## src/rtl/game_ctrl_if.sv

```systemverilog
// Signal bundle between the game controller and its neighbours (VGA timing,
// ball/collision path, score displays). state_dbg exposes the FSM state.
interface game_ctrl_if;
  logic       vsync;
  logic       start;
  logic       miss_left;
  logic       miss_right;
  logic       score_pulse_p1;
  logic       score_pulse_p2;
  logic [3:0] p1_score;
  logic [3:0] p2_score;
  logic       ball_hold;
  logic       serve_dir;
  logic       game_over;
  logic       winner;
  logic [2:0] state_dbg;

  modport master (
    output vsync, start, miss_left, miss_right,
    input  score_pulse_p1, score_pulse_p2, p1_score, p2_score,
           ball_hold, serve_dir, game_over, winner, state_dbg
  );

  modport slave (
    input  vsync, start, miss_left, miss_right,
    output score_pulse_p1, score_pulse_p2, p1_score, p2_score,
           ball_hold, serve_dir, game_over, winner, state_dbg
  );
endinterface

```

## src/rtl/game_ctrl.sv

```systemverilog
// Point/serve/match controller for the pong game. Optional auto-restart after a
// finished match is enabled by defining GAME_CTRL_AUTO_RESTART_EN.
module game_ctrl #(
  parameter int WIN_SCORE    = 7,
  parameter int SERVE_FRAMES = 60,
  parameter int OVER_FRAMES  = 180
) (
  input logic        clk,
  input logic        rst,
  game_ctrl_if.slave bus
);

  typedef enum logic [2:0] {
    IDLE  = 3'd0,
    SERVE = 3'd1,
    PLAY  = 3'd2,
    POINT = 3'd3,
    OVER  = 3'd4
  } state_t;

  // One counter serves both the serve hold and the game-over hold.
  localparam int CNT_W = $clog2(((SERVE_FRAMES > OVER_FRAMES) ? SERVE_FRAMES : OVER_FRAMES) + 1);
  localparam logic [CNT_W-1:0] SERVE_LAST = CNT_W'(SERVE_FRAMES);
  localparam logic [3:0]       WIN_LVL    = 4'(WIN_SCORE);
`ifdef GAME_CTRL_AUTO_RESTART_EN
  localparam logic [CNT_W-1:0] OVER_LAST  = CNT_W'(OVER_FRAMES);
`endif

  state_t           state_q, state_d;
  logic [3:0]       p1_q, p1_d, p2_q, p2_d;
  logic             serve_dir_q, serve_dir_d;
  logic             winner_q, winner_d;
  logic             pt_p1_q, pt_p1_d, pt_p2_q, pt_p2_d;
  logic [CNT_W-1:0] cnt_q, cnt_d, cnt_inc;
  logic             start_meta_q, start_sync_q, start_prev_q;
  logic             vsync_q;
  logic             start_evt, frame_tick;

  assign start_evt  = start_prev_q & ~start_sync_q;
  assign frame_tick = vsync_q & ~bus.vsync;
  assign cnt_inc    = cnt_q + 1'b1;

  always_ff @(posedge clk or negedge rst) begin
    if (!rst) begin
      state_q      <= IDLE;
      p1_q         <= '0;
      p2_q         <= '0;
      serve_dir_q  <= 1'b1;
      winner_q     <= 1'b0;
      pt_p1_q      <= 1'b0;
      pt_p2_q      <= 1'b0;
      cnt_q        <= '0;
      start_meta_q <= 1'b1;
      start_sync_q <= 1'b1;
      start_prev_q <= 1'b1;
      vsync_q      <= 1'b1;
    end else begin
      state_q      <= state_d;
      p1_q         <= p1_d;
      p2_q         <= p2_d;
      serve_dir_q  <= serve_dir_d;
      winner_q     <= winner_d;
      pt_p1_q      <= pt_p1_d;
      pt_p2_q      <= pt_p2_d;
      cnt_q        <= cnt_d;
      start_meta_q <= bus.start;
      start_sync_q <= start_meta_q;
      start_prev_q <= start_sync_q;
      vsync_q      <= bus.vsync;
    end
  end

  always_comb begin
    state_d     = state_q;
    p1_d        = p1_q;
    p2_d        = p2_q;
    serve_dir_d = serve_dir_q;
    winner_d    = winner_q;
    pt_p1_d     = pt_p1_q;
    pt_p2_d     = pt_p2_q;
    cnt_d       = cnt_q;
    case (state_q)
      IDLE: begin
        if (start_evt) begin
          p1_d        = '0;
          p2_d        = '0;
          serve_dir_d = 1'b1;
          cnt_d       = '0;
          state_d     = SERVE;
        end
      end
      SERVE: begin
        if (frame_tick) begin
          if (cnt_inc == SERVE_LAST) begin
            cnt_d   = '0;
            state_d = PLAY;
          end else begin
            cnt_d = cnt_inc;
          end
        end
      end
      PLAY: begin
        // Scores move on the edge into POINT so pulse and new score line up.
        if (bus.miss_left || bus.miss_right) begin
          state_d = POINT;
          pt_p1_d = bus.miss_right & ~bus.miss_left;
          pt_p2_d = bus.miss_left & ~bus.miss_right;
          if (bus.miss_left && !bus.miss_right) begin
            p2_d        = p2_q + 4'd1;
            serve_dir_d = 1'b0;
          end else if (bus.miss_right && !bus.miss_left) begin
            p1_d        = p1_q + 4'd1;
            serve_dir_d = 1'b1;
          end
        end
      end
      POINT: begin
        pt_p1_d = 1'b0;
        pt_p2_d = 1'b0;
        cnt_d   = '0;
        if (p1_q == WIN_LVL || p2_q == WIN_LVL) begin
          winner_d = (p2_q == WIN_LVL);
          state_d  = OVER;
        end else begin
          state_d = SERVE;
        end
      end
      OVER: begin
`ifdef GAME_CTRL_AUTO_RESTART_EN
        if (start_evt) begin
          cnt_d   = '0;
          state_d = IDLE;
        end else if (frame_tick) begin
          if (cnt_inc == OVER_LAST) begin
            cnt_d   = '0;
            state_d = IDLE;
          end else begin
            cnt_d = cnt_inc;
          end
        end
`else
        if (start_evt) begin
          p1_d        = '0;
          p2_d        = '0;
          serve_dir_d = 1'b1;
          cnt_d       = '0;
          state_d     = SERVE;
        end
`endif
      end
      default: state_d = IDLE;
    endcase
  end

  assign bus.score_pulse_p1 = (state_q == POINT) && pt_p1_q;
  assign bus.score_pulse_p2 = (state_q == POINT) && pt_p2_q;
  assign bus.p1_score       = p1_q;
  assign bus.p2_score       = p2_q;
  assign bus.ball_hold      = (state_q != PLAY);
  assign bus.serve_dir      = serve_dir_q;
  assign bus.game_over      = (state_q == OVER);
  assign bus.winner         = winner_q;
  assign bus.state_dbg      = state_q;

endmodule

```

## src/flat_wrapper.sv

```systemverilog
// flat-port wrapper written by rule: the top's interface ports become plain ports
module game_ctrl_flat 
#(
  parameter int WIN_SCORE    = 7,
  parameter int SERVE_FRAMES = 60,
  parameter int OVER_FRAMES  = 180
)
  (clk, rst, bus_vsync, bus_start, bus_miss_left, bus_miss_right, bus_score_pulse_p1, bus_score_pulse_p2, bus_p1_score, bus_p2_score, bus_ball_hold, bus_serve_dir, bus_game_over, bus_winner, bus_state_dbg);
  game_ctrl_if bus_i ();
  input logic clk;
  input logic rst;
  input wire logic [$bits(bus_i.vsync)-1:0] bus_vsync;
  input wire logic [$bits(bus_i.start)-1:0] bus_start;
  input wire logic [$bits(bus_i.miss_left)-1:0] bus_miss_left;
  input wire logic [$bits(bus_i.miss_right)-1:0] bus_miss_right;
  output wire logic [$bits(bus_i.score_pulse_p1)-1:0] bus_score_pulse_p1;
  output wire logic [$bits(bus_i.score_pulse_p2)-1:0] bus_score_pulse_p2;
  output wire logic [$bits(bus_i.p1_score)-1:0] bus_p1_score;
  output wire logic [$bits(bus_i.p2_score)-1:0] bus_p2_score;
  output wire logic [$bits(bus_i.ball_hold)-1:0] bus_ball_hold;
  output wire logic [$bits(bus_i.serve_dir)-1:0] bus_serve_dir;
  output wire logic [$bits(bus_i.game_over)-1:0] bus_game_over;
  output wire logic [$bits(bus_i.winner)-1:0] bus_winner;
  output wire logic [$bits(bus_i.state_dbg)-1:0] bus_state_dbg;
  assign bus_i.vsync = bus_vsync;
  assign bus_i.start = bus_start;
  assign bus_i.miss_left = bus_miss_left;
  assign bus_i.miss_right = bus_miss_right;
  assign bus_score_pulse_p1 = bus_i.score_pulse_p1;
  assign bus_score_pulse_p2 = bus_i.score_pulse_p2;
  assign bus_p1_score = bus_i.p1_score;
  assign bus_p2_score = bus_i.p2_score;
  assign bus_ball_hold = bus_i.ball_hold;
  assign bus_serve_dir = bus_i.serve_dir;
  assign bus_game_over = bus_i.game_over;
  assign bus_winner = bus_i.winner;
  assign bus_state_dbg = bus_i.state_dbg;
  game_ctrl #(.WIN_SCORE(WIN_SCORE), .SERVE_FRAMES(SERVE_FRAMES), .OVER_FRAMES(OVER_FRAMES)) u_core (.clk(clk), .rst(rst), .bus(bus_i));
endmodule
```

## config.mk

```make
export PLATFORM = ihp-sg13g2
export DESIGN_NAME = game_ctrl_flat
export DESIGN_NICKNAME = d
export VERILOG_FILES = /design/src/rtl/game_ctrl_if.sv /design/src/rtl/game_ctrl.sv /design/src/flat_wrapper.sv
export SDC_FILE = /design/constraint.sdc
export NUM_CORES = 1
export LEC_CHECK = 0
export BUFFER_PORTS_ARGS = -buffer_cell sg13g2_buf_2
export CORE_UTILIZATION = 50
export DETAILED_ROUTE_END_ITERATION = 12
export MAX_ROUTING_LAYER = Metal4
export PLACE_DENSITY = 0.73
export SETUP_SLACK_MARGIN = 0.3
export SYNTH_ARGS = -nofsm -noshare
export SYNTH_HDL_FRONTEND = slang
export SYNTH_SLANG_ARGS = --single-unit
```

## constraint.sdc

```tcl
create_clock -name clk -period 3.3 [get_ports clk]
set_clock_uncertainty 0.1 [all_clocks]
set_input_delay 0.66 -clock clk [delete_from_list [all_inputs] [get_ports clk]]
set_output_delay 0.66 -clock clk [all_outputs]
set_load 0.05 [all_outputs]
```

Yosys cells after proc, flatten, opt, wreduce, memory -nomap -nowiden. Cells that the tools add are included.

$add $sub $neg: 3. Equality and inequality tests: 16. Multiplexer cells: 27. Bitwise logic cells: 8. Reduce and logical (&&, ||, !) cells: 20.

Operators by type and width (number): 4-bit two-way mux (6); 8-bit two-way mux (3); 8-bit one-hot mux with 3 select lines (1); 4-bit one-hot mux with 2 select lines (2); 3-bit two-way mux (5); 2-bit by 1-bit != test with 1-bit output, second input constant (6); 3-bit one-hot mux with 4 select lines (1); 4-bit AND reduction (3); 4-bit by 1-bit adder with 4-bit output, second input constant (2); 8-bit by 1-bit adder with 8-bit output, second input constant (1); 4-bit by 3-bit == test with 1-bit output, second input constant (2); 8-bit by 6-bit == test with 1-bit output, second input constant (1); 3-bit by 2-bit == test with 1-bit output, second input constant (2); 1-bit two-way mux (6); 1-bit one-hot mux with 2 select lines (3); 5-bit AND reduction (1); 1-bit AND (4); 1-bit logical AND (4); 1-bit inverter (4); 2-bit AND reduction (2); 2-bit nonzero test (2); 3-bit by 1-bit == test with 1-bit output, second input constant (1); 3-bit == test, second input constant (1); 3-bit zero test (1); other kinds (8) (10).

Register bits after elaboration: 27. Bits of input ports: 6. Output and inout port bits: 17. Logic and storage cells: 86.

Logic depth before layout (Yosys ltp). Gate-level depths: netlist of the first run.

Word-level depth: 6. Mapped depth: 6. Gate-level depth less buffers: 4.

Worst setup path after synthesis of the first run. Ideal clock, no wire load.

Path kind: reg-to-output. From: register u_core.state_q[1] (netlist: u_core.bus.state_dbg[1]). To: output bus_ball_hold. Arrival: 1.022 ns. Data required time: 2.540 ns. Setup slack: 1.518 ns. Cell stages (with the launch flop): 4. Buffers on the path: 1. Cell sequence: dfrbpq_1 -> buf_16 -> nor2b_1 -> nand2_1.

Longest elaborated chain between the ends: 1.

Ends and longest elaborated chain: start, declared (RTL line game_ctrl.sv:29) `state_t state_q, state_d;`; start signal, assigned (RTL line game_ctrl.sv:58) `state_q <= state_d;`; 3-bit by 2-bit != test with 1-bit output (RTL line game_ctrl.sv:159) `assign bus.ball_hold = (state_q != PLAY);`; end, declared (RTL line flat_wrapper.sv:20) `output wire logic [$bits(bus_i.ball_hold)-1:0] bus_ball_hold;`.

Every way passes these cells.

Worst setup path in the final report of the first run. Ends and elaborated chain as after synthesis.

==> results.toml, run 1 <==
[detailed_routing]
wl_microns = 4324
ant_nets = 0
vias = 1139
drt-pass1-iter-count = 4
routed_via_density = 6.157
initialDrtViolationCount = 85
routedWlPerCell_microns = 23.37
drc = 0

[die]
fp.dieArea_sq_mm = 0.01139
die_w_microns = 106.7
num_rows = 18
die-height_microns = 106.7
num_tap_cells = 0
core_sq_mm = 0.004834
start_util_pct = 53.23
io_pins = 23

[flow_run]
maxCapViolCount = 0

[setup_path]
worstPathRequired_ns = 2.54
crit_chain = "buf_1, nor2b_1, nand2_1, buf_2"
end_kind = "primary output"
rr_worst_depth = 5
cp_num_buf_inv = 2
worstSetupPathType = "reg -> out"
cp-startpoint = "u_core.bus.state_dbg[1]"
critPathLaunchType = "flip-flop"
critPathTopFamily = "simple AND/OR/NAND/NOR gates"
arrival_ns = 1.18
critPathMaxFanout = 7
slowest_stage = "nor2b_1"
path_depth = 4
regToRegStartpoint = "u_core.bus.state_dbg[0]"
slowest_delay_ns = 0.29

[timing]
slew_violations = 0
timing.final.hold_violations = 0
setup_viol = 0
holdWs_ns = 0.09780
finalCritPeriodShare_pct = 58.83
fin_tns_setup_ns = 0
slew_headroom_pct = 83.46
max_clock_freq_ghz = 0.5151
drv_fanout = 0
worst_pin_slew_ns = 0.4148
period_minus_slack_ns = 1.941
grt_setup_unrepaired = "false"

[layout]
antenna_cells = 0
areaGrowthSynthToFinish_pct = 9.591
nets = 192
layout-drive-gt1-share_pct = 17.30

[synthesis]
ys_seq_area_share_pct = 51.41
synth_ff_type = "dfrbpq_1"
netlist_area_sq_mm = 0.002573
syn-num-nets = 161
yosysWarnings = 1
ys_types = 30
avgSynthCellArea_sq_um = 16.60
synthMuxAreaShare_pct = 2.186
synth-xor-area-share_pct = 2.821
synth_compound_area_share_pct = 12.55
synthSimpleGateAreaFrac_pct = 24.68
synth-seq-cells = 27
synth_comb_area_leader = "simple AND/OR/NAND/NOR gates"
synthCells = 155

[hold_path]
min_path_cells = 0
min_from = "u_core.start_meta_q"
min_path_type = "reg -> reg"

[clocking]
path_clk_slew_ns = 0.05
cts_sinks = 27
cts_hold_buf = 0
cts_tree = "built"
htree_levels = 2
postCtsResizedCells = 0
insertion_delay_ns = 0.20
numCtsBuffers = 5
clock_path_buffers = 2
cts_root_buf = "buf_4"
cts_setup_buffers = 0

[power_and_ir_drop]
power_density_mw_per_mm2 = 298.6
leakagePower_nw = 139.8
irDropWorstVdd_mv = 3.570
total_power_w = 0.0008419

[global_route]
grt_pass1_wl_microns = 7380
first_global_vias = 1241
grt_usage_pct = 8.153
grt_antenna_before_repair = 0
overflow = 0
grt_max_degree = 9

[placement]
routabilityCongestion = 0.6236
portBuffers = 22
hpwl_microns = 3272

[run_status]
status = "complete, no violations"
==> report_power, final <==
group	internal [W]	switching (W)	total, W
clock network	0.0000570	0.0000698	0.000127
logic	0.0000533	0.000112	0.000166
registers	0.000515	0.0000345	0.000549
==> logic make-up after synthesis <==
kind of cell              Yosys count
and+or+nand+nor                    67
AOI/OAI and AO/OA                  33
xor gates and xnor gates            5
muxes                               3
buffers and inverters              20
DFF                                27
==> routing by layer <==
layer	part of all wire (%)	GRT usage, %	wire length, microns	vias up
Metal5	0	-	0	-
Metal4	1.3	0	57	0
Metal3	42	8.995	1831	17
Metal2	56	15.20	2435	505
Metal1	-	-	-	617
==> worst paths after layout <==
check	slack (ns)	endpoint
hold / removal	0.1	u_core.start_sync_q
setup reg to reg	2.01	u_core.cnt_q[7]
hold reg to reg	0.1	u_core.start_sync_q
setup / recovery	1.36	bus_ball_hold
max in group asynchronous	1.98	u_core.cnt_q[7]
min in group asynchronous	0.59	u_core.bus.p2_score[2]
==> Yosys cell counts, types with 2 or more instances <==
cell type | number | area (sq um)
dfrbpq_1 | 27 | 1323
o21ai_1 | 17 | 154.2
inv_1 | 15 | 81.65
nand3_1 | 14 | 127.0
nand2_1 | 10 | 72.58
nor2_1 | 9 | 65.32
a21oi_1 | 7 | 63.50
a22oi_1 | 5 | 54.24
a21o_1 | 4 | 50.80
and2_1 | 4 | 36.29
nand4_1 | 4 | 43.55
nor3_1 | 4 | 36.29
and3_1 | 3 | 38.10
buf_1 | 3 | 21.77
nand2b_1 | 3 | 27.22
nor2b_1 | 3 | 27.22
nor4_1 | 3 | 32.66
or2_1 | 3 | 27.22
xnor2_1 | 3 | 43.55
mux2_1 | 2 | 36.29
nand3b_1 | 2 | 25.40
xor2_1 | 2 | 29.03
==> final cells by class <==
| cell class | instances | area (sq um) |
|---|---|---|
| fill | 260 | 2014 |
| timing repair buffer | 29 | 250.4 |
| clock inverter | 1 | 5.443 |
| sequential | 27 | 1323 |
| clock buffer | 5 | 72.58 |
| inverter | 15 | 81.65 |
| multi-input combinational | 108 | 1087 |
==> through the flow <==
stage	area [sq um]	setup slack (ns)	cells	utilization (%)
floorplan	2573	1.518	155	-
global route	2820	1.245	185	58.33
global placement	2742	1.640	179	56.72
CTS	2820	1.361	185	58.33
finish	2820	1.359	185	58.33
detailed placement	2742	1.588	179	56.72
==> flip-flops by register name, summed over array words and instances (netlist names) <==
register	cells
u_core.bus.p1_score	4
u_core.bus.p2_score	4
u_core.bus.serve_dir	1
u_core.bus.state_dbg	3
u_core.bus.winner	1
u_core.cnt_q	8
u_core.pt_p1_q	1
u_core.pt_p2_q	1
u_core.start_meta_q	1
u_core.start_prev_q	1
u_core.start_sync_q	1
u_core.vsync_q	1
==> cells in the final DEF, fill, tap and decap left out <==
master / Yosys / routed
a21oi_1: 7 / 7
o21ai_1: 17 / 17
nand2b_2: 1 / 1
and2_1: 4 / 4
nor3_2: 1 / 1
xnor2_1: 3 / 3
nand2b_1: 3 / 3
a22oi_1: 5 / 5
nand2_1: 10 / 10
nand3_1: 14 / 14
buf_4: 1 / 5
or2_1: 3 / 3
nor2_2: 1 / 1
buf_1: 3 / 7
or3_1: 1 / 1
nand3b_1: 2 / 2
and3_1: 3 / 3
nor4_1: 3 / 3
nor2b_1: 3 / 3
a21o_1: 4 / 4
nand4_1: 4 / 4
xor2_1: 2 / 2
mux2_1: 2 / 2
nor4_2: 1 / 1
inv_1: 15 / 16
buf_2: 0 / 22
mux2_2: 1 / 1
dfrbpq_1: 27 / 27
nor2_1: 9 / 9
nor3_1: 4 / 4
(Power assumes the default switching activity.)
==> inputs of run 2 (changes only) <==
- clock period: 3.3 -> 2 ns (I/O delays scaled with it)
==> results.toml, run 2 (synthesis gave the netlist of run 1 again) <==
[clocking]
cts_root_buf = "buf_4"
numCtsBuffers = 5
cts_tree = "built"
path_clk_slew_ns = 0.05
cts_setup_buffers = 0
clock_path_buffers = 2
cts_hold_buf = 0
htree_levels = 2
cts_sinks = 27
postCtsResizedCells = 0
insertion_delay_ns = 0.19

[placement]
hpwl_microns = 3547
portBuffers = 22
routabilityCongestion = 0.6219
post-place-ws_ns = 0.6293

[die]
io_pins = 23
start_util_pct = 53.23
core_sq_mm = 0.004834
fp.dieArea_sq_mm = 0.01139
die-height_microns = 106.7
num_rows = 18
die_w_microns = 106.7
num_tap_cells = 0

[setup_path]
cp_num_buf_inv = 3
end_kind = "primary output"
slowest_delay_ns = 0.25
critPathTopFamily = "buffers and inverters"
rr_worst_depth = 6
worstPathRequired_ns = 1.50
path_depth = 5
slowest_stage = "dfrbpq_1"
critPathLaunchType = "flip-flop"
crit_chain = "buf_1, inv_1, nor2_1, and2_1, buf_2"
critPathMaxFanout = 7
arrival_ns = 1.10
worstSetupPathType = "reg -> out"

[layout]
largest_reg_flops = 8
fillerInstances = 269
nets = 192
areaGrowthSynthToFinish_pct = 9.661
final_cell_mix = "dfrbpq_1, buf_2, o21ai_1"
antenna_cells = 0
layout-drive-gt1-share_pct = 17.84
final_common_cell = "dfrbpq_1"
top_register = "u_core.cnt_q"

[detailed_routing]
drc = 0
vias = 1195
ant_nets = 0
routed_via_density = 6.459
initialDrtViolationCount = 115
wl_microns = 4583
routedWlPerCell_microns = 24.77
drt-pass1-iter-count = 5

[power_and_ir_drop]
leakagePower_nw = 136.3
power_frac_clock_pct = 14.8
p_int_w = 0.001032
seq_power_share_pct = 65.3
irDropWorstVdd_mv = 2.857
p_sw_w = 0.0003604
total_power_w = 0.001393
p_comb_share_pct = 19.9
power_density_mw_per_mm2 = 493.6
p_sw_share_pct = 25.88

[run_status]
status = "complete, no violations"

[global_route]
grt_antenna_before_repair = 0
overflow = 0
first_global_vias = 1263
grt_usage_pct = 8.674
grt_pass1_wl_microns = 7754
grt_max_degree = 9

[timing]
setup_viol = 0
slew_headroom_pct = 83.44
max_clock_freq_ghz = 0.6264
grt_setup_unrepaired = "false"
period_minus_slack_ns = 1.596
fin_ws_ns = 0.4036
finalCritPeriodShare_pct = 79.82
slew_violations = 0
worst_pin_slew_ns = 0.4152
drv_fanout = 0
fin_tns_setup_ns = 0
timing.final.hold_violations = 0

[hold_path]
min_path_cells = 0
min_path_type = "reg -> reg"

[flow_run]
maxCapViolCount = 0
run 2: worst paths after layout:
kind / to / start / slack, ns
max: bus_score_pulse_p2 / u_core.bus.state_dbg[1] / 0.40
min: u_core.start_sync_q / u_core.start_meta_q / 0.1
max reg2reg: u_core.bus.p2_score[3] / u_core.bus.state_dbg[1] / 0.68
min reg2reg: u_core.start_sync_q / u_core.start_meta_q / 0.1
max in group asynchronous: u_core.cnt_q[4] / rst / 1.01
min in group asynchronous: u_core.bus.p2_score[3] / rst / 0.34
run 2: final cells by class:
type | instances | area [sq um] | area share, %
Clock buffer | 5 | 72.58 | 2.572
Sequential cell | 27 | 1323 | 46.88
Timing Repair Buffer | 29 | 252.2 | 8.939
Clock inverter | 1 | 5.443 | 0.1929
Inverter | 15 | 81.65 | 2.894
Multi-Input combinational cell | 108 | 1087 | 38.52
run 2: per-layer routing:
metal / wire length, microns / share of wire, % / vias to the layer above / track usage, %
Metal1: - / - / 615 / -
Metal2: 2394 / 52 / 529 / 16.62
Metal3: 1924 / 42 / 51 / 9.061
Metal4: 264 / 5.8 / 0 / 0.2159
Metal5: 0 / 0 / - / -
run 2: power by group through the flow:
stage          Sequential (W)  Clock (W)  Combinational [W]
4_1_cts              0.000909   0.000212           0.000278
3_5_place_dp         0.000919          0           0.000276
2_1_floorplan        0.000970          0           0.000136
3_3_place_gp         0.000914          0           0.000269
5_1_grt              0.000920   0.000232           0.000305
6_report             0.000909   0.000205           0.000278
run 2: through the flow:
step / cell area [sq um] / util (%) / hold WS, ns / cells
after floorplan: 2573 / - / 0.08358 / 155
after global placement: 2743 / 56.76 / 0.08479 / 179
after detailed placement: 2743 / 56.76 / 0.08422 / 179
after CTS: 2821 / 58.37 / 0.09679 / 185
after global routing: 2821 / 58.37 / 0.1010 / 185
final: 2821 / 58.37 / 0.09617 / 185
